Note: the PDK is modified. The flow below ran on ASAP7 with modified .lib files, in which the cells' delays, pin capacitances and power were randomly rescaled. The results are therefore not those of the original ASAP7. The other PDK files (.lef, .gds, wire RC) are unchanged.

===== src/rtl/juego_pkg.sv =====
// Shared types and constants for the tic-tac-toe win/draw detector.
// Holds the line table, the cell encoding and the FSM states.
package juego_pkg;

    typedef enum logic [1:0] {
        VACIA = 2'd0,
        JUG_X = 2'd1,
        JUG_O = 2'd2
    } celda_t;

    typedef enum logic {
        IDLE = 1'b0,
        SCAN = 1'b1
    } estado_t;

    localparam int N_LINEAS = 8;

    // Cell triples in scan order: rows, columns, diagonal, anti-diagonal.
    localparam int unsigned LINEAS [N_LINEAS][3] = '{
        '{0, 1, 2}, '{3, 4, 5}, '{6, 7, 8},
        '{0, 3, 6}, '{1, 4, 7}, '{2, 5, 8},
        '{0, 4, 8}, '{2, 4, 6}
    };

    function automatic celda_t celda(input logic [17:0] tab, input int unsigned i);
        return celda_t'(tab[2*i +: 2]);
    endfunction

    // Encoding 3 counts as empty, so a cell is only occupied when it holds X or O.
    function automatic logic lleno(input logic [17:0] tab);
        logic r;
        r = 1'b1;
        for (int i = 0; i < 9; i++) begin
            if (!(tab[2*i +: 2] == 2'd1 || tab[2*i +: 2] == 2'd2)) r = 1'b0;
        end
        return r;
    endfunction

endpackage


===== src/rtl/comparador_linea.sv =====
// Combinational check of one board line: three equal cells holding X or O.
module comparador_linea
    import juego_pkg::*;
(
    input  celda_t      a,
    input  celda_t      b,
    input  celda_t      c,
    output logic        hit,
    output logic [1:0]  jugador
);

    assign hit     = (a == b) && (b == c) && (a == JUG_X || a == JUG_O);
    assign jugador = hit ? 2'(a) : 2'd0;

endmodule


===== src/rtl/detector_ganador.sv =====
// Sequential win/draw detector: snapshots the board on start and scans one line per clock.
// Define DETECTOR_LINEA_EN to add the registered winning-line index output linea.
module detector_ganador
    import juego_pkg::*;
(
    input  logic        clk,
    input  logic        rst,
    input  logic        start,
    input  logic [17:0] tablero,
    output logic        busy,
    output logic        done,
    output logic        gano,
    output logic        empate,
    output logic [1:0]  ganador
`ifdef DETECTOR_LINEA_EN
    ,
    output logic [2:0]  linea
`endif
);

    estado_t     estado_q, estado_d;
    logic [2:0]  idx_q, idx_d;
    logic [17:0] tab_q, tab_d;
    logic        busy_d, done_d, gano_d, empate_d;
    logic [1:0]  ganador_d;
`ifdef DETECTOR_LINEA_EN
    logic [2:0]  linea_d;
`endif

    celda_t      c0, c1, c2;
    logic        hit;
    logic [1:0]  jugador;

    assign c0 = celda(tab_q, LINEAS[idx_q][0]);
    assign c1 = celda(tab_q, LINEAS[idx_q][1]);
    assign c2 = celda(tab_q, LINEAS[idx_q][2]);

    comparador_linea u_comparador (
        .a       (c0),
        .b       (c1),
        .c       (c2),
        .hit     (hit),
        .jugador (jugador)
    );

    always_comb begin
        // NOTE: every output of this block gets a default first, so no path leaves it unassigned and no latch is inferred.
        estado_d  = estado_q;
        idx_d     = idx_q;
        tab_d     = tab_q;
        busy_d    = busy;
        done_d    = 1'b0;
        gano_d    = gano;
        empate_d  = empate;
        ganador_d = ganador;
`ifdef DETECTOR_LINEA_EN
        linea_d   = linea;
`endif
        case (estado_q)
            IDLE: begin
                if (start) begin
                    tab_d    = tablero;
                    idx_d    = 3'd0;
                    busy_d   = 1'b1;
                    estado_d = SCAN;
                end
            end
            SCAN: begin
                if (hit) begin
                    gano_d    = 1'b1;
                    ganador_d = jugador;
                    empate_d  = 1'b0;
`ifdef DETECTOR_LINEA_EN
                    linea_d   = idx_q;
`endif
                    done_d    = 1'b1;
                    busy_d    = 1'b0;
                    estado_d  = IDLE;
                end else if (idx_q == 3'(N_LINEAS - 1)) begin
                    gano_d    = 1'b0;
                    ganador_d = 2'd0;
                    empate_d  = lleno(tab_q);
                    done_d    = 1'b1;
                    busy_d    = 1'b0;
                    estado_d  = IDLE;
                end else begin
                    idx_d = idx_q + 3'd1;
                end
            end
        endcase
    end

    // NOTE: state is updated with non-blocking assignments so every register samples pre-edge values.
    always_ff @(posedge clk or negedge rst) begin
        if (!rst) begin
            estado_q <= IDLE;
            idx_q    <= 3'd0;
            // NOTE: the snapshot is reset too; it is only a few flops and keeps the scan path free of X after reset.
            tab_q    <= 18'd0;
            busy     <= 1'b0;
            done     <= 1'b0;
            gano     <= 1'b0;
            empate   <= 1'b0;
            ganador  <= 2'd0;
`ifdef DETECTOR_LINEA_EN
            linea    <= 3'd0;
`endif
        end else begin
            estado_q <= estado_d;
            idx_q    <= idx_d;
            tab_q    <= tab_d;
            busy     <= busy_d;
            done     <= done_d;
            gano     <= gano_d;
            empate   <= empate_d;
            ganador  <= ganador_d;
`ifdef DETECTOR_LINEA_EN
            linea    <= linea_d;
`endif
        end
    end

endmodule

===== config.mk =====
export PLATFORM = asap7
export DESIGN_NAME = detector_ganador
export DESIGN_NICKNAME = d
export VERILOG_FILES = /design/src/rtl/juego_pkg.sv /design/src/rtl/comparador_linea.sv /design/src/rtl/detector_ganador.sv
export SDC_FILE = /design/constraint.sdc
export NUM_CORES = 1
export LEC_CHECK = 0
export BUFFER_PORTS_ARGS = -buffer_cell BUFx2_ASAP7_75t_R
export CAP_MARGIN = 30
export CORE_UTILIZATION = 62
export CORNER = TC
export DETAILED_ROUTE_END_ITERATION = 10
export GPL_TIMING_DRIVEN = 0
export PLACE_DENSITY = 0.92
export SLEW_MARGIN = 30
export SYNTH_ARGS = -nofsm -noshare
export SYNTH_HDL_FRONTEND = slang
export SYNTH_SLANG_ARGS = --single-unit
export TC_NLDM_LIB_FILES = /design/modified/asap7sc7p5t_AO_RVT_TT_nldm_211120.lib /design/modified/asap7sc7p5t_INVBUF_RVT_TT_nldm_220122.lib /design/modified/asap7sc7p5t_OA_RVT_TT_nldm_211120.lib /design/modified/asap7sc7p5t_SIMPLE_RVT_TT_nldm_211120.lib /design/modified/asap7sc7p5t_SEQ_RVT_TT_nldm_220123.lib

===== constraint.sdc =====
# times in ps, capacitances in fF
create_clock -name clk -period 557 [get_ports clk]
set_clock_uncertainty 5 [all_clocks]
set_input_delay 83.55 -clock clk [delete_from_list [all_inputs] [get_ports clk]]
set_output_delay 83.55 -clock clk [all_outputs]
set_load 5 [all_outputs]

===== asap7_excerpts/config.mk =====
# From asap7/config.mk (excerpt)
# The design's config.mk overrides what is set with ?=.
export DONT_USE_CELLS          = *x1p*_ASAP7* *xp*_ASAP7*
export DONT_USE_CELLS          += SDF* ICG*
export IO_PLACER_H             ?= M4
export IO_PLACER_V             ?= M5
export PLACE_DENSITY ?= 0.60
export MIN_ROUTING_LAYER       ?= M2
export MIN_CLK_ROUTING_LAYER   ?= M4
export MAX_ROUTING_LAYER       ?= M7

===== asap7_excerpts/tech.lef =====
# From asap7/lef/asap7_tech_1x_201209.lef (excerpt)
LAYER M2
  TYPE ROUTING ;
  DIRECTION HORIZONTAL ;
  WIDTH 0.018 ;
  PITCH 0.045 0.036 ;
END M2
LAYER M3
  TYPE ROUTING ;
  DIRECTION VERTICAL ;
  PITCH 0.036 ;
  WIDTH 0.018 ;
END M3
LAYER M4
  TYPE ROUTING ;
  DIRECTION HORIZONTAL ;
  PITCH 0.048 ;
  WIDTH 0.024 ;
END M4
LAYER M5
  TYPE ROUTING ;
  DIRECTION VERTICAL ;
  PITCH 0.048 ;
  WIDTH 0.024 ;
END M5
LAYER M6
  TYPE ROUTING ;
  DIRECTION HORIZONTAL ;
  PITCH 0.064 ;
  WIDTH 0.032 ;
END M6
LAYER M7
  TYPE ROUTING ;
  DIRECTION VERTICAL ;
  PITCH 0.064 ;
  WIDTH 0.032 ;
  TYPE ROUTING ;
  DIRECTION VERTICAL ;
END M7
# From asap7/lef/asap7sc7p5t_28_R_1x_220121a.lef (excerpt)
SITE asap7sc7p5t
  CLASS CORE ;
  SIZE 0.054 BY 0.270 ;
END asap7sc7p5t

===== asap7_excerpts/setRC.tcl =====
# From asap7/setRC.tcl (excerpt)
# Resistance in kohm and capacitance in fF, per um of wire. Final timing uses extracted values instead.
set_layer_rc -layer M2 -resistance 4.62311E-02 -capacitance 1.84542E-01
set_layer_rc -layer M3 -resistance 3.63251E-02 -capacitance 1.53955E-01
set_layer_rc -layer M4 -resistance 2.03083E-02 -capacitance 1.89434E-01
set_layer_rc -layer M5 -resistance 1.93005E-02 -capacitance 1.71593E-01
set_layer_rc -layer M6 -resistance 1.18619E-02 -capacitance 1.76146E-01
set_layer_rc -layer M7 -resistance 1.25311E-02 -capacitance 1.47030E-01
set_wire_rc -signal -resistance 3.23151E-02 -capacitance 1.73323E-01
set_wire_rc -clock -resistance 5.13971E-02 -capacitance 1.44549E-01

===== asap7_excerpts/modified/cells.lib =====
/* modified .lib (not the original values) */
/* An excerpt, not the whole library; the values are the modified ones that the flow read. Cells:
   for some kinds of gate, the type with the most total area after synthesis of the first run. Some
   cells of the worst setup path after layout of the first run are included. Delay tables are given
   for some arcs of that path, cut to the rows and columns near its slews and loads. Where several
   tables fit an arc's edges, the slowest sets its delay; tables that set no delay on this path are
   left out. Further tables are examples, with their first few index points only. Units and nominal
   conditions, the same in each file, are given once. Everything else is left out. */
/* /design/modified/asap7sc7p5t_AO_RVT_TT_nldm_211120.lib (modified) */
library (asap7sc7p5t_AO_RVT_TT_nldm_211120) {
  delay_model : table_lookup;
  capacitive_load_unit (1,ff);
  leakage_power_unit : "1pW";
  time_unit : "1ps";
  voltage_unit : "1V";
  nom_voltage : 0.7;
  lu_table_template (delay_template_7x7_x1) {
    variable_1 : input_net_transition;
    variable_2 : total_output_net_capacitance;
  }
  power_lut_template (power_template_7x7_x1) {
    variable_1 : input_transition_time;
    variable_2 : total_output_net_capacitance;
  }
  cell (AO21x1_ASAP7_75t_R) {
    area : 0.08748;
    leakage_power () {
      value : 82.5064;
    }
    pin (Y) {
      direction : output;
      function : "(A1 * A2) + (B)";
      max_capacitance : 46.08;
      internal_power () {
        related_pin : "B";
        when : "(!A1 * !A2)";
        rise_power (power_template_7x7_x1) {
          index_1 ("5, 10");
          index_2 ("0.72, 1.44");
          values ( \
            "0.165758, 0.172407", \
            "0.158936, 0.165209" \
          );
        }
      }
    }
    pin (A1) {
      direction : input;
      capacitance : 0.528224;
    }
    pin (A2) {
      direction : input;
      capacitance : 0.541519;
    }
    pin (B) {
      direction : input;
      capacitance : 0.5422;
    }
  }
  cell (AO21x2_ASAP7_75t_R) {
    area : 0.10206;
    pin (Y) {
      direction : output;
      function : "(A1 * A2) + (B)";
      max_capacitance : 92.16;
      timing () {
        related_pin : "B";
        timing_sense : positive_unate;
        timing_type : combinational;
        when : "(!A1 * A2)";
        cell_fall (delay_template_7x7_x1) {
          index_1 ("10, 20");
          index_2 ("2.88, 5.76, 11.52");
          values ( \
            "23.7888, 28.3332, 36.3003", \
            "25.8301, 30.3764, 38.343" \
          );
        }
      }
    }
    pin (A1) {
      direction : input;
      capacitance : 0.528522;
    }
    pin (A2) {
      direction : input;
      capacitance : 0.54321;
    }
    pin (B) {
      direction : input;
      capacitance : 0.543824;
    }
  }
}
/* /design/modified/asap7sc7p5t_INVBUF_RVT_TT_nldm_220122.lib (modified) */
library (asap7sc7p5t_INVBUF_RVT_TT_nldm_211120) {
  lu_table_template (delay_template_7x7_x1) {
    variable_1 : input_net_transition;
    variable_2 : total_output_net_capacitance;
  }
  cell (BUFx2_ASAP7_75t_R) {
    area : 0.0729;
    leakage_power () {
      value : 96.8625;
    }
    pin (Y) {
      direction : output;
      function : "A";
      max_capacitance : 92.16;
      timing () {
        related_pin : "A";
        timing_sense : positive_unate;
        timing_type : combinational;
        cell_rise (delay_template_7x7_x1) {
          index_1 ("5, 10, 20");
          index_2 ("5.76, 11.52, 23.04");
          values ( \
            "20.437, 29.3508, 46.9491", \
            "21.8533, 30.7141, 48.293", \
            "24.282, 33.1407, 50.756" \
          );
        }
      }
    }
    pin (A) {
      direction : input;
      capacitance : 0.390024;
    }
  }
  cell (INVx1_ASAP7_75t_R) {
    area : 0.04374;
    leakage_power () {
      value : 37.8575;
    }
    pin (Y) {
      direction : output;
      function : "!A";
      max_capacitance : 46.08;
      timing () {
        related_pin : "A";
        timing_sense : negative_unate;
        timing_type : combinational;
        cell_rise (delay_template_7x7_x1) {
          index_1 ("5, 10");
          index_2 ("0.72, 1.44");
          values ( \
            "4.76593, 6.79046", \
            "6.00256, 8.01497" \
          );
        }
      }
    }
    pin (A) {
      direction : input;
      capacitance : 0.663323;
    }
  }
}
/* /design/modified/asap7sc7p5t_OA_RVT_TT_nldm_211120.lib (modified) */
library (asap7sc7p5t_OA_RVT_TT_nldm_211120) {
  lu_table_template (delay_template_7x7_x1) {
    variable_1 : input_net_transition;
    variable_2 : total_output_net_capacitance;
  }
  cell (OA211x2_ASAP7_75t_R) {
    area : 0.11664;
    pin (Y) {
      direction : output;
      function : "(A1 * B * C) + (A2 * B * C)";
      max_capacitance : 92.16;
      timing () {
        related_pin : "C";
        timing_sense : positive_unate;
        timing_type : combinational;
        when : "(A1 * A2 * B)";
        cell_fall (delay_template_7x7_x1) {
          index_1 ("10, 20");
          index_2 ("1.44, 2.88, 5.76");
          values ( \
            "40.5803, 44.8627, 51.6248", \
            "44.2092, 48.487, 55.2177" \
          );
        }
      }
    }
    pin (A1) {
      direction : input;
      capacitance : 0.400235;
    }
    pin (A2) {
      direction : input;
      capacitance : 0.423865;
    }
    pin (B) {
      direction : input;
      capacitance : 0.322926;
    }
    pin (C) {
      direction : input;
      capacitance : 0.331652;
    }
  }
  cell (OA21x2_ASAP7_75t_R) {
    area : 0.10206;
    leakage_power () {
      value : 163.596;
    }
    pin (Y) {
      direction : output;
      function : "(A1 * B) + (A2 * B)";
      max_capacitance : 92.16;
    }
    pin (A1) {
      direction : input;
      capacitance : 0.454841;
    }
    pin (A2) {
      direction : input;
      capacitance : 0.479611;
    }
    pin (B) {
      direction : input;
      capacitance : 0.469576;
    }
  }
}
/* /design/modified/asap7sc7p5t_SIMPLE_RVT_TT_nldm_211120.lib (modified) */
library (asap7sc7p5t_SIMPLE_RVT_TT_nldm_211120) {
  lu_table_template (delay_template_7x7_x1) {
    variable_1 : input_net_transition;
    variable_2 : total_output_net_capacitance;
  }
  power_lut_template (power_template_7x7_x1) {
    variable_1 : input_transition_time;
    variable_2 : total_output_net_capacitance;
  }
  cell (AND3x1_ASAP7_75t_R) {
    area : 0.08748;
    leakage_power () {
      value : 122.927;
    }
    pin (Y) {
      direction : output;
      function : "(A * B * C)";
      max_capacitance : 46.08;
      internal_power () {
        related_pin : "C";
        rise_power (power_template_7x7_x1) {
          index_1 ("5, 10");
          index_2 ("0.72, 1.44");
          values ( \
            "0.104803, 0.109375", \
            "0.101357, 0.105719" \
          );
        }
      }
    }
    pin (A) {
      direction : input;
      capacitance : 0.495394;
    }
    pin (B) {
      direction : input;
      capacitance : 0.464533;
    }
    pin (C) {
      direction : input;
      capacitance : 0.463924;
    }
  }
  cell (AND5x1_ASAP7_75t_R) {
    area : 0.11664;
    pin (Y) {
      direction : output;
      function : "(A * B * C * D * E)";
      max_capacitance : 368.64;
      timing () {
        related_pin : "B";
        timing_sense : positive_unate;
        timing_type : combinational;
        cell_fall (delay_template_7x7_x1) {
          index_1 ("10, 20");
          index_2 ("5.76, 11.52");
          values ( \
            "26.5978, 39.7281", \
            "29.2135, 42.3494" \
          );
        }
      }
    }
    pin (A) {
      direction : input;
      capacitance : 0.432981;
    }
    pin (B) {
      direction : input;
      capacitance : 0.392836;
    }
    pin (C) {
      direction : input;
      capacitance : 0.392057;
    }
    pin (D) {
      direction : input;
      capacitance : 0.393265;
    }
    pin (E) {
      direction : input;
      capacitance : 0.42422;
    }
  }
  cell (NAND2x1_ASAP7_75t_R) {
    area : 0.08748;
    leakage_power () {
      value : 65.6896;
    }
    pin (Y) {
      direction : output;
      function : "(!A) + (!B)";
      max_capacitance : 46.08;
      timing () {
        related_pin : "A";
        timing_sense : negative_unate;
        timing_type : combinational;
        cell_rise (delay_template_7x7_x1) {
          index_1 ("5, 10");
          index_2 ("0.72, 1.44");
          values ( \
            "11.6224, 14.9423", \
            "13.5436, 16.9725" \
          );
        }
      }
    }
    pin (A) {
      direction : input;
      capacitance : 0.712932;
    }
    pin (B) {
      direction : input;
      capacitance : 0.713038;
    }
  }
  cell (NOR2x1_ASAP7_75t_R) {
    area : 0.08748;
    leakage_power () {
      value : 90.2691;
    }
    pin (Y) {
      direction : output;
      function : "(!A * !B)";
      max_capacitance : 46.08;
    }
    pin (A) {
      direction : input;
      capacitance : 0.831129;
    }
    pin (B) {
      direction : input;
      capacitance : 0.844259;
    }
  }
  cell (NOR3x1_ASAP7_75t_R) {
    area : 0.16038;
    pin (Y) {
      direction : output;
      function : "(!A * !B * !C)";
      max_capacitance : 46.08;
      timing () {
        related_pin : "C";
        timing_sense : negative_unate;
        timing_type : combinational;
        cell_fall (delay_template_7x7_x1) {
          index_1 ("5, 10, 20");
          index_2 ("0.72, 1.44, 2.88, 5.76");
          values ( \
            "8.92324, 10.8938, 14.6621, 21.9521", \
            "10.1965, 12.1662, 15.9796, 23.3012", \
            "12.8151, 14.8034, 18.5467, 25.8613" \
          );
        }
      }
    }
    pin (A) {
      direction : input;
      capacitance : 1.09215;
    }
    pin (B) {
      direction : input;
      capacitance : 1.06091;
    }
    pin (C) {
      direction : input;
      capacitance : 1.02522;
    }
  }
  cell (OR2x2_ASAP7_75t_R) {
    area : 0.08748;
    pin (Y) {
      direction : output;
      function : "(A) + (B)";
      max_capacitance : 92.16;
      timing () {
        related_pin : "B";
        timing_sense : positive_unate;
        timing_type : combinational;
        cell_fall (delay_template_7x7_x1) {
          index_1 ("5, 10, 20, 40");
          index_2 ("1.44, 2.88");
          values ( \
            "20.4662, 23.5621", \
            "21.6888, 24.7703", \
            "24.5895, 27.6715", \
            "29.9395, 33.0677" \
          );
        }
      }
    }
    pin (A) {
      direction : input;
      capacitance : 0.359769;
    }
    pin (B) {
      direction : input;
      capacitance : 0.369742;
    }
  }
  cell (OR4x1_ASAP7_75t_R) {
    area : 0.10206;
    leakage_power () {
      value : 79.0559;
    }
    pin (Y) {
      direction : output;
      function : "(A) + (B) + (C) + (D)";
      max_capacitance : 46.08;
    }
    pin (A) {
      direction : input;
      capacitance : 0.423284;
    }
    pin (B) {
      direction : input;
      capacitance : 0.391817;
    }
    pin (C) {
      direction : input;
      capacitance : 0.388922;
    }
    pin (D) {
      direction : input;
      capacitance : 0.402735;
    }
  }
  cell (TIEHIx1_ASAP7_75t_R) {
    area : 0.04374;
    leakage_power () {
      value : 1.10481;
    }
    pin (H) {
      direction : output;
      function : "1";
    }
  }
  cell (XNOR2x2_ASAP7_75t_R) {
    area : 0.16038;
    leakage_power () {
      value : 267.287;
    }
    pin (Y) {
      direction : output;
      function : "(A * B) + (!A * !B)";
      max_capacitance : 92.16;
      timing () {
        related_pin : "A";
        timing_sense : positive_unate;
        timing_type : combinational;
        when : "B";
        cell_rise (delay_template_7x7_x1) {
          index_1 ("5, 10");
          index_2 ("1.44, 2.88");
          values ( \
            "19.6628, 22.9812", \
            "20.6995, 24.0175" \
          );
        }
      }
    }
    pin (A) {
      direction : input;
      capacitance : 1.02129;
    }
    pin (B) {
      direction : input;
      capacitance : 0.987365;
    }
  }
}
/* /design/modified/asap7sc7p5t_SEQ_RVT_TT_nldm_220123.lib (modified) */
library (asap7sc7p5t_SEQ_RVT_TT_nldm_220123) {
  lu_table_template (delay_template_7x7) {
    variable_1 : input_net_transition;
    variable_2 : total_output_net_capacitance;
  }
  power_lut_template (passive_power_template_7x1) {
    variable_1 : input_transition_time;
  }
  cell (DFFASRHQNx1_ASAP7_75t_R) {
    area : 0.37908;
    leakage_power () {
      value : 300.097;
    }
    pin (QN) {
      direction : output;
      function : "IQN";
      max_capacitance : 46.08;
      timing () {
        related_pin : "CLK";
        timing_sense : non_unate;
        timing_type : rising_edge;
        cell_rise (delay_template_7x7) {
          index_1 ("10, 20, 40");
          index_2 ("0.72, 1.44");
          values ( \
            "33.9268, 37.2452", \
            "36.0743, 39.4037", \
            "39.6449, 42.9642" \
          );
        }
      }
    }
    pin (CLK) {
      direction : input;
      capacitance : 0.430496;
      internal_power () {
        when : "(!D * !RESETN * !SETN * !QN)";
        rise_power (passive_power_template_7x1) {
          index_1 ("5, 10, 20");
          values ( \
            "0.363139, 0.359187, 0.35255" \
          );
        }
      }
    }
    pin (D) {
      direction : input;
      capacitance : 0.522361;
    }
    pin (RESETN) {
      direction : input;
      capacitance : 0.688005;
    }
    pin (SETN) {
      direction : input;
      capacitance : 1.00389;
    }
    ff (IQN,IQNN) {
      clear : "!SETN";
      clocked_on : "CLK";
      next_state : "!D";
      preset : "!RESETN";
    }
  }
}

# results with the modified .lib
# Cells and area after synthesis of the first run, for the excerpt's cell types
# synth_cells_by_type
cell	count	total_area_um2
DFFASRHQNx1	28	10.614
AO21x1	27	2.362
AND3x1	17	1.487
XNOR2x2	9	1.443
NOR2x1	14	1.225
NAND2x1	13	1.137
OA21x2	9	0.919
INVx1	20	0.875
BUFx2	9	0.656
OR4x1	6	0.612
OA211x2	5	0.583
OR2x2	3	0.262
NOR3x1	1	0.160
AND5x1	1	0.117
AO21x2	1	0.102
TIEHIx1	1	0.044
types not in the excerpt (21)	53	6.182
total	217	28.781

# Cell delays on the worst setup path of the routed design of the first run
# Extracted parasitics: loads include the wires, and delays are computed at the effective capacitance, not at the whole load.
# layout_launch
path_type	flip-flop to flip-flop
launch_clk_at_ps	36.4
# layout_arcs
cell	arc	edge_in_out	input_wire_delay_ps	input_slew_ps	output_load_fF	cell_delay_ps
DFFASRHQNx1	CLK->QN	rise->rise	0.0	31.2	0.82	38.5
BUFx4f	A->Y	rise->rise	0.1	12.6	7.29	17.3
BUFx2	A->Y	rise->rise	2.7	18.5	7.30	25.6
AND4x1	D->Y	rise->rise	1.3	29.3	1.98	27.9
NOR3x1	C->Y	rise->fall	0.4	18.3	1.62	14.8
OA211x2	C->Y	fall->fall	0.2	16.7	0.53	40.3
AND5x1	B->Y	fall->fall	0.1	13.0	1.92	18.5
AO21x2	B->Y	fall->fall	0.2	12.2	4.58	26.6
OR2x2	B->Y	fall->fall	0.7	18.4	2.61	26.5
OA211x2	A1->Y	fall->fall	0.2	13.9	1.00	34.2
BUFx6f	A->Y	fall->fall	0.1	14.5	0.61	13.5
# layout_path_end
t_arrival_ps	326.1
t_required_ps	589.8
slack_ps	263.7

# results with the modified .lib
==> impl_results.md, run 1 <==
- Cell variety after synth: 37
- Mean Syn Cell Area: 0.133 sq um
- TritonCTS clock tree: built
- Root buf cell: BUFx2
- DRC violations left: 0
- Die H: 8.81 microns
- Total wire length: 580 microns
- Cell area after synthesis: 28.8 sq um
- Via count: 2,199
- Post-cts resize count: 0
- DRT iter0 DRCs: 73
- Synth area leader: DFFASRHQNx1
- WL per Instance: 1.81 microns
- Die ar.: 77.7 sq um
- F_max: 3.41 GHz
- Post-synth top area share: 36.9%
- Setup Viol. Count Final: 0
- Die W: 8.81 microns
- GRT Total Usage: 9.37%
- Initial DRT Pass Iterations: 4
- Setup tns final: 0 ps
- Core area: 43.7 sq um
- Hold crit path type: flip-flop to flip-flop
- P_leak: 20.8 nW
- CTS H-tree depth: 1
- Ys flop type: DFFASRHQNx1
- Post-DP HPWL: 462 microns
- Sequential element share of the synthesized area: 36.9%
- First-pass GRT wire length: 921 microns
- Longest Clk Path Bufs: 2
- Total gr overflow: 0
- Site Rows: 24
- Final net count: 296
- Vias per std cell: 6.85
- Post-route minimum period: 293 ps
- Largest net degree at the start of global routing: 29
- Starting density of the core: 65.8%
- Top cells by count, synth: DFFASRHQNx1 (28), AO21x1 (27), INVx1 (20)
- Pwr/cell area: 15,200 mW/mm^2
- Clk Latency, worst-skew pair: 38 ps
- Synth warn: 1
- Buffers on Ports: 26
- Post-CTS Hold Fix Bufs: 0
- Async set or reset register ratio after synthesis: 100%
- Critical Path AT: 326 ps
- Mapped Cells: 217
- Vias in the first global route: 2,010
- Final period utilization: 52.7%
- Max_slew headroom: 72.1%
- Count leader, synth: DFFASRHQNx1
- Worst Setup End Kind: flip-flop
- Post-CTS setup buffers: 0
- CP required: 590 ps
- Area growth syn-to-layout: 16.3%
- Measured slew at the worst slew-check pin: 89.3 ps
- Final hold vios: 0
- Final Power: 0.509 mW
- Total CTS buffers: 3
- Unrepaired setup endpoints after global routing: false
- Synth top area cells: DFFASRHQNx1 (37%), AO21x1 (8.2%), AND3x1 (5.2%)
- Slew Limit Fails: 0
- Max IR drop VDD: 2850 uV
- CTS clk-pin slew, worst paths: 31 ps
- Final ANT Viol Nets: 0
- Clk sinks: 28
- Setup CP Type: flip-flop to flip-flop
- Status: finished, final reports clean
- Routability Congestion: 0.521
- Critical Path Source Type: flip-flop
- ANT cells: 0
- Top Ports: 27
- FF+latch count, synth: 28
- Maximum fanout along the worst path: 10
- Share of layout cells above drive strength 1: 32.6%
- Max cap viols: 0
## path summary, 6_finish.rpt
kind | startpoint | endpoint | slack [ps] | depth (start not counted)
max | idx_q[2] | idx_q[1] | 264 | 10
min | busy | busy | 33 | 1
max reg2reg | idx_q[2] | idx_q[1] | 264 | 10
min reg2reg | busy | busy | 33 | 1
max in group asynchronous | rst | tab_q[12] | 469 | 1
min in group asynchronous | rst | tab_q[4] | 58 | 1
## cells in the final DEF, fill, tap and decap left out
cell type    instances
AND2x2              12
AND2x4               1
AND3x1              17
AND4x1               6
AND4x2               1
AND5x1               1
AO211x2              1
AO21x1              27
AO21x2               1
AO221x1              1
AO22x1               2
AO32x1               1
AOI211x1             3
AOI21x1              2
AOI221x1             1
BUFx2               38
BUFx3                3
BUFx4f               1
BUFx6f               2
DFFASRHQNx1         28
INVx1               20
INVx2                1
NAND2x1             13
NOR2x1              14
NOR3x1               1
OA211x2              5
OA21x2               9
OA31x2               1
OAI21x1              5
OAI22x1              2
OR2x2                3
OR3x1                5
OR4x1                6
OR5x1                1
TIEHIx1             28
XNOR2x2              9
XOR2x2               1
## layer usage
| metal | routed length, microns | global-route usage [%] |
|---|---|---|
| M7 | 0 | 0 |
| M6 | 0 | 0 |
| M5 | 24 | 3.12 |
| M4 | 63 | 1.70 |
| M3 | 293 | 19.4 |
| M2 | 199 | 21.3 |
## report_power, final
| group | internal, mW | total (mW) | switching, mW | leakage, nW |
|---|---|---|---|---|
| registers | 0.129 | 0.157 | 0.0279 | 4.95 |
| clock network | 0.00633 | 0.0217 | 0.0154 | 0.145 |
| logic | 0.201 | 0.331 | 0.130 | 15.7 |
| total | 0.336 | 0.509 | 0.173 | 20.8 |
## final cells by class
| type | count | area [sq um] |
|---|---|---|
| well taps | 48 | 1.40 |
| clock buffers | 3 | 0.219 |
| multi-input cells | 152 | 15.9 |
| repair buffers | 26 | 1.90 |
| inverters | 21 | 0.933 |
| tie cells | 28 | 1.22 |
| plain buffers | 15 | 1.33 |
| flip-flops and latches | 28 | 10.6 |
| fillers | 234 | 10.3 |
## through the flow
step           util (%)  cells  instance area, sq um  setup slack, ps  hold WS, ps
4_1_cts            76.5    321                  33.5              269         32.8
2_1_floorplan         -    244                  30.0              284         32.1
6_report           76.5    321                  33.5              264         32.6
3_3_place_gp       76.0    318                  33.3              272         33.1
3_5_place_dp       76.0    318                  33.3              271         33.8
5_1_grt            76.5    321                  33.5              259         33.5
## worst max-delay path, cell delays in order (launching register included)
cell,delay (ps)
DFFASRHQNx1,39
BUFx4f,17
BUFx2,26
AND4x1,28
NOR3x1,15
OA211x2,40
AND5x1,19
AO21x2,27
OR2x2,27
OA211x2,34
BUFx6f,13
## sequential cells by signal, indices dropped and copies added, names as in the netlist
| name | count |
|---|---|
| empate | 1 |
| idx_q | 3 |
| estado_q | 1 |
| busy | 1 |
| done | 1 |
| ganador | 2 |
| tab_q | 18 |
| gano | 1 |
## cell families (layout without fill, tap and decap cells)
group,Yosys count,count (layout),share of synthesized area [%]
buf+inv,36,65,7.85
flops,28,28,36.9
compound gates,61,61,23.6
other cells,1,28,0.152
simple gates,81,81,26.0
xor+xnor,10,10,5.57
No activity file was read; power rests on OpenSTA's default activity.
==> run 2, diff against run 1 <==
Settings changed: CORE_UTILIZATION 62 to 58, PLACE_DENSITY 0.92 to 0.87.
Clock period 557 ps to 270 ps, I/O delays scaled along.
# results with the modified .lib
==> run 2 against run 1 <==
- via count is 0.45% higher
- register-to-register slack worse by 260 ps
- global-route usage is 0.25 points lower
- combinational power is 120% higher
- count of clock-buffer cells in the layout is 1 higher
- sequential cell count stayed put
- largest cell class unchanged
- largest power group unchanged
- highest routed layer unchanged
==> impl_results.md, run 2 (synthesis results as in run 1) <==
- Via count: 2,209 (was 2,199)
- Post-DP HPWL: 437 microns (was 462 microns)
- Total CTS buffers: 3 (unchanged)
- Setup Viol. Count Final: 0 (unchanged)
- Setup CP Type: flip-flop to flip-flop (unchanged)
- First-pass GRT wire length: 919 microns (was 921 microns)
- Crit-path cells: BUFx6f, AND2x4, OA211x2, OR4x1, OR3x1, AND4x2, AO21x2, OR2x2, BUFx6f, OAI22x1 (was BUFx4f, BUFx2, AND4x1, NOR3x1, OA211x2, AND5x1, AO21x2, OR2x2, OA211x2, BUFx6f)
- Largest net degree at the start of global routing: 29 (unchanged)
- Area growth syn-to-layout: 19.2% (was 16.3%)
- WL per Instance: 1.75 microns (was 1.81 microns)
- CTS H-tree depth: 1 (unchanged)
- Root buf cell: BUFx2 (unchanged)
- TritonCTS clock tree: built (unchanged)
- Fillers: 267 (was 234)
- Total gr overflow: 0 (unchanged)
- Worst Setup End Kind: flip-flop (unchanged)
- ANT cells: 0 (unchanged)
- Critical Path AT: 291 ps (was 326 ps)
- Max_slew headroom: 72.6% (was 72.1%)
- Core area: 47.0 sq um (was 43.7 sq um)
- DRC violations left: 0 (unchanged)
- Hold crit path type: input port to flip-flop (was flip-flop to flip-flop)
- Final net count: 301 (was 296)
- Area of the multi-input gates: 15.9 sq um (unchanged)
- Initial DRT Pass Iterations: 3 (was 4)
- Post-CTS Hold Fix Bufs: 0 (unchanged)
- Critical Path Source Type: flip-flop (unchanged)
- Sequential cell area: 10.6 sq um (unchanged)
- Commonest non-fill, non-tap cell in the layout: BUFx2 (unchanged)
- Max reg flops: 18 (unchanged)
- Crit path largest cell delay: 41 ps (was 40 ps)
- GRT Total Usage: 9.11% (was 9.37%)
- Unrepaired setup endpoints after global routing: true (was false)
- Die H: 9.04 microns (was 8.81 microns)
- Most frequent cells in the layout: BUFx2 (36), DFFASRHQNx1 (28), TIEHIx1 (28), AO21x1 (27), INVx1 (19) (was BUFx2 (38), DFFASRHQNx1 (28), TIEHIx1 (28), AO21x1 (27), INVx1 (20))
- Longest Clk Path Bufs: 2 (unchanged)
- Status: finished, final reports clean (unchanged)
- Max cap viols: 0 (unchanged)
- Critical path's slowest cell: DFFASRHQNx1 (was OA211x2)
- Final period utilization: 99.3% (was 52.7%)
- CP most frequent cell: BUFx6f (was OA211x2)
- Vias in the first global route: 2,002 (was 2,010)
- WHS: 11.3 ps (was 32.6 ps)
- Die ar.: 81.8 sq um (was 77.7 sq um)
- CTS clk-pin slew, worst paths: 34 ps (was 31 ps)
- P_leak: 21.8 nW (was 20.8 nW)
- Maximum fanout along the worst path: 6 (was 10)
- Routability Congestion: 0.568 (was 0.521)
- Clk sinks: 28 (unchanged)
- Top Ports: 27 (unchanged)
- Most flop-heavy register: tab_q (unchanged)
- Final Power: 1.09 mW (was 0.509 mW)
- Die W: 9.04 microns (was 8.81 microns)
- DRT iter0 DRCs: 81 (was 73)
- Vias per std cell: 6.71 (was 6.85)
- Max IR drop VDD: 6340 uV (was 2850 uV)
- Biggest regs: tab_q: 18 flops, idx_q: 3 flops, ganador: 2 flops (unchanged)
- Starting density of the core: 61.2% (was 65.8%)
- Measured slew at the worst slew-check pin: 87.5 ps (was 89.3 ps)
- Total wire length: 576 microns (was 580 microns)
- F_max: 3.73 GHz (was 3.41 GHz)
- Pwr/cell area: 31,700 mW/mm^2 (was 15,200 mW/mm^2)
- CP required: 293 ps (was 590 ps)
- Share of layout cells above drive strength 1: 34.4% (was 32.6%)
- Post-route minimum period: 268 ps (was 293 ps)
- Final ANT Viol Nets: 0 (unchanged)
- Clk Latency, worst-skew pair: 37 ps (was 38 ps)
- Site Rows: 25 (was 24)
- Buffers on Ports: 26 (unchanged)
- Final hold vios: 0 (unchanged)
- Slew Limit Fails: 0 (unchanged)
run 2: final timing paths:
check | start | end | slack, ps | cells after the start
max | idx_q[0] | idx_q[2] | 2 | 10
min | tablero[10] | tab_q[10] | 11 | 2
max reg2reg | idx_q[0] | idx_q[2] | 2 | 10
min reg2reg | busy | busy | 33 | 1
max in group asynchronous | rst | tab_q[8] | 226 | 1
min in group asynchronous | rst | busy | 12 | 1
run 2: area by class of cell:
cell class                 count  area share (%)
tie                           28            3.57
tap                           50            4.25
clock buffer                   4            1.06
buffer                        13            3.70
multi-input combinational    152            46.2
timing repair buffer          33            7.48
inverter                      21            2.80
sequential                    28            30.9
run 2: report_power, final:
group / internal, mW / total (mW) / switching [mW]
sequential: 0.265 / 0.321 / 0.0560
combinational: 0.437 / 0.712 / 0.274
clock: 0.0236 / 0.0568 / 0.0331
total: 0.726 / 1.09 / 0.364
run 2: routing by layer:
| layer | global-route usage, % | share of wire, % | vias to the layer above | wire [microns] |
|---|---|---|---|---|
| M5 | 2.94 | 4.2 | 0 | 24 |
| M3 | 18.6 | 48 | 166 | 279 |
| M4 | 1.15 | 12 | 21 | 69 |
| M7 | 0 | 0 | - | 0 |
| M1 | - | - | 845 | - |
| M6 | 0 | 0 | 0 | 0 |
| M2 | 21.6 | 35 | 1177 | 202 |
run 2: worst max-delay path: cells and delay by family (launching register included):
family	cells	cell delay (ps)
AOI/OAI and AO/OA	3	76
buffers and inverters	2	29
DFF	1	41
and+or+nand+nor	5	107
run 2: per-stage QoR:
step           worst slack [ps]  std cells  util [%]  cell area, sq um  TNS, ps
5_1_grt                   -2.30        329      73.0              34.3    -2.47
4_1_cts                    2.03        326      72.3              34.0        0
2_1_floorplan             -2.16        244         -              30.0    -2.16
3_3_place_gp              -14.8        320      70.9              33.3    -26.3
3_5_place_dp              -16.1        320      70.9              33.3    -28.6
6_report                   1.82        329      73.0              34.3        0
run 2: timing repair:
item,CTS,global route
setup buffers,4,3
setup endpoints to repair,3,5
resized for setup,8,2
pin swaps,8,8
==> run 3, diff against run 2 <==
Settings changed: SETUP_SLACK_MARGIN set to 5.0.
# results with the modified .lib
==> run 3 against run 2 <==
- die area unchanged
- wire length up 0.17%
- sequential cell count unchanged
- largest cell class unchanged
- global-route usage up 0.074 points
- non-clock buffer count down 1
- combinational power down 0.7%
- critical endpoint is now empate
- clock power about the same
- total power down 0.37%
- maximum frequency down 0.38%
- sequential share of layout area up 0.079 points
- register-to-register slack about the same
- utilization down 0.19 points
- largest power group unchanged
==> impl_results.md, run 3 (synthesis results as in run 1) <==
- Crit-path cells: BUFx6f, AND2x4, OA211x2, OR4x1, OR3x1, AND4x2, AO21x2, OR5x1, OAI21x1 (was BUFx6f, AND2x4, OA211x2, OR4x1, OR3x1, AND4x2, AO21x2, OR2x2, BUFx6f, OAI22x1)
- Largest net degree at the start of global routing: 29 (unchanged)
- Measured slew at the worst slew-check pin: 88.2 ps (was 87.5 ps)
- Commonest non-fill, non-tap cell in the layout: BUFx2 (unchanged)
- Area growth syn-to-layout: 18.9% (was 19.2%)
- Starting density of the core: 61.2% (unchanged)
- First-pass GRT wire length: 925 microns (was 919 microns)
- TritonCTS clock tree: built (unchanged)
- P_leak: 21.7 nW (was 21.8 nW)
- Final net count: 300 (was 301)
- Critical path's slowest cell: OR5x1 (was DFFASRHQNx1)
- Clk Latency, worst-skew pair: 37 ps (about the same)
- Total wire length: 577 microns (was 576 microns)
- Final period utilization: 99.7% (was 99.3%)
- Final Power: 1.09 mW (about the same)
- Reg2Reg Setup Slack: 0.8 ps (was 2 ps)
- GRT Total Usage: 9.19% (was 9.11%)
- CTS clk-pin slew, worst paths: 35 ps (was 34 ps)
- WL per Instance: 1.76 microns (was 1.75 microns)
- Critical Path AT: 293 ps (was 291 ps)
- Top Ports: 27 (unchanged)
- DR WL M4: 66 microns (was 69 microns)
- Worst R2R End: empate (was idx_q[2])
- Critical path's top delay family: simple AND/OR/NAND/NOR gates (unchanged)
- Max reg flops: 18 (unchanged)
- Via count: 2,200 (was 2,209)
- Die W: 9.04 microns (unchanged)
- Critical Path Source Type: flip-flop (unchanged)
- Worst Path Buf+Inv: 1 (was 2)
- Hold wc startpoint: tablero[14] (was tablero[10])
- Final cell count without fillers: 328 (was 329)
- Die ar.: 81.8 sq um (unchanged)
- Fin util: 72.8% (was 73.0%)
- Hold EP: tab_q[14] (was tab_q[10])
- Routability Congestion: 0.568 (unchanged)
- F_max: 3.71 GHz (was 3.73 GHz)
- M4 Use GR: 1.15% (unchanged)
- Final hold vios: 0 (unchanged)
- Root buf cell: BUFx2 (unchanged)
- Share of layout cells above drive strength 1: 34.2% (was 34.4%)
- DRT iter0 DRCs: 68 (was 81)
- CTS H-tree depth: 1 (unchanged)
- DRT M2 WL: 203 microns (was 202 microns)
- Most flop-heavy register: tab_q (unchanged)
- M3 routed WL: 282 microns (was 279 microns)
- Post-CTS Hold Fix Bufs: 0 (unchanged)
- WHS Path Cells: 2 (unchanged)
- Vias in the first global route: 2,003 (was 2,002)
- DRC violations left: 0 (unchanged)
- Pwr/cell area: 31,700 mW/mm^2 (about the same)
- Grt M2 use: 21.9% (was 21.6%)
- Status: finished, final reports clean (unchanged)
- Most used routing layer in global routing: M2 (unchanged)
- Max_slew headroom: 72.5% (was 72.6%)
- Final instance area: 34.2 sq um (was 34.3 sq um)
- Core area: 47.0 sq um (unchanged)
- Setup tns final: 0 ps (unchanged)
- Setup CP Type: flip-flop to flip-flop (unchanged)
- Max IR drop VDD: 6170 uV (was 6340 uV)
- Clk sinks: 28 (unchanged)
- Grt M3 use: 18.7% (was 18.6%)
- Die H: 9.04 microns (unchanged)
- Biggest regs: tab_q: 18 flops, idx_q: 3 flops, ganador: 2 flops (unchanged)
- Slew Limit Fails: 0 (unchanged)
- Setup WS pre-CTS: -16.1 ps (unchanged)
- Site Rows: 25 (unchanged)
- Total gr overflow: 0 (unchanged)
- Vias per std cell: 6.71 (about the same)
- Hold crit path type: input port to flip-flop (unchanged)
- Post-DP HPWL: 437 microns (unchanged)
- ANT cells: 0 (unchanged)
- WHS: 10.7 ps (was 11.3 ps)
- Post-route minimum period: 269 ps (was 268 ps)
- Setup Viol. Count Final: 0 (unchanged)
- Crit path largest cell delay: 41 ps (about the same)
- Max cap viols: 0 (unchanged)
- Worst-case reg-to-reg path depth: 9 (was 10)
- Worst r2r src: idx_q[0] (unchanged)
- Maximum fanout along the worst path: 6 (unchanged)
- Final ANT Viol Nets: 0 (unchanged)
- Most frequent cells in the layout: BUFx2 (36), DFFASRHQNx1 (28), TIEHIx1 (28), AO21x1 (27), INVx1 (19) (unchanged)
- Placed Area: 33.3 sq um (unchanged)
- Buffers on Ports: 26 (unchanged)
- Total CTS buffers: 3 (unchanged)
- Unrepaired setup endpoints after global routing: true (unchanged)
- CP required: 294 ps (was 293 ps)
- Cell total after placement: 320 (unchanged)
- Longest Clk Path Bufs: 2 (unchanged)
- Final worst slack: 0.784 ps (was 1.82 ps)
- Initial DRT Pass Iterations: 4 (was 3)
- Worst Setup End Kind: flip-flop (unchanged)
-- run 3: power breakdown --
| group | total, mW | switching [mW] | internal [mW] | leakage, nW |
|---|---|---|---|---|
| clock network | 0.0570 | 0.0334 | 0.0236 | 0.291 |
| logic | 0.707 | 0.274 | 0.433 | 16.5 |
| registers | 0.321 | 0.0561 | 0.265 | 4.95 |
-- run 3: layout make-up --
type                       count  area (sq um)
tie                           28          1.22
buffer                        13          1.27
timing repair buffer          32          2.48
multi-input combinational    152          15.9
clock buffer                   4         0.365
inverter                      21         0.962
fill                         270          12.8
tap                           50          1.46
sequential                    28          10.6
-- run 3: worst max-delay path by stage --
stage          startpoint  endpoint  slack [ps]  cells after the start
3_3_place_gp     idx_q[2]  idx_q[1]         -15                     10
6_report         idx_q[0]    empate         0.8                      9
5_1_grt          idx_q[0]  idx_q[2]          -4                     10
2_1_floorplan    idx_q[0]  idx_q[1]          -2                     10
3_5_place_dp     idx_q[2]  idx_q[1]         -16                     10
4_1_cts          idx_q[0]  idx_q[2]           5                     10
-- run 3: metal layers --
metal,vias up,share of wire [%]
M2,1174,35
M5,0,4.0
M1,843,-
M7,-,0
M3,163,49
M6,0,0
M4,20,11
-- run 3: timing repair --
item | in CTS | in global routing
pin swaps | 9 | 7
cloned | 0 | 0
endpoints found under the setup margin | 4 | 6
setup buffers | 5 | 1
gates resized for setup | 9 | 1
hold endpoints to repair | 0 | 0
-- run 3: worst reg2reg max path, stage by stage, from the launching register on --
cell	delay, ps
DFFASRHQNx1	41
BUFx6f	15
AND2x4	13
OA211x2	41
OR4x1	31
OR3x1	26
AND4x2	13
AO21x2	23
OR5x1	42
OAI21x1	11
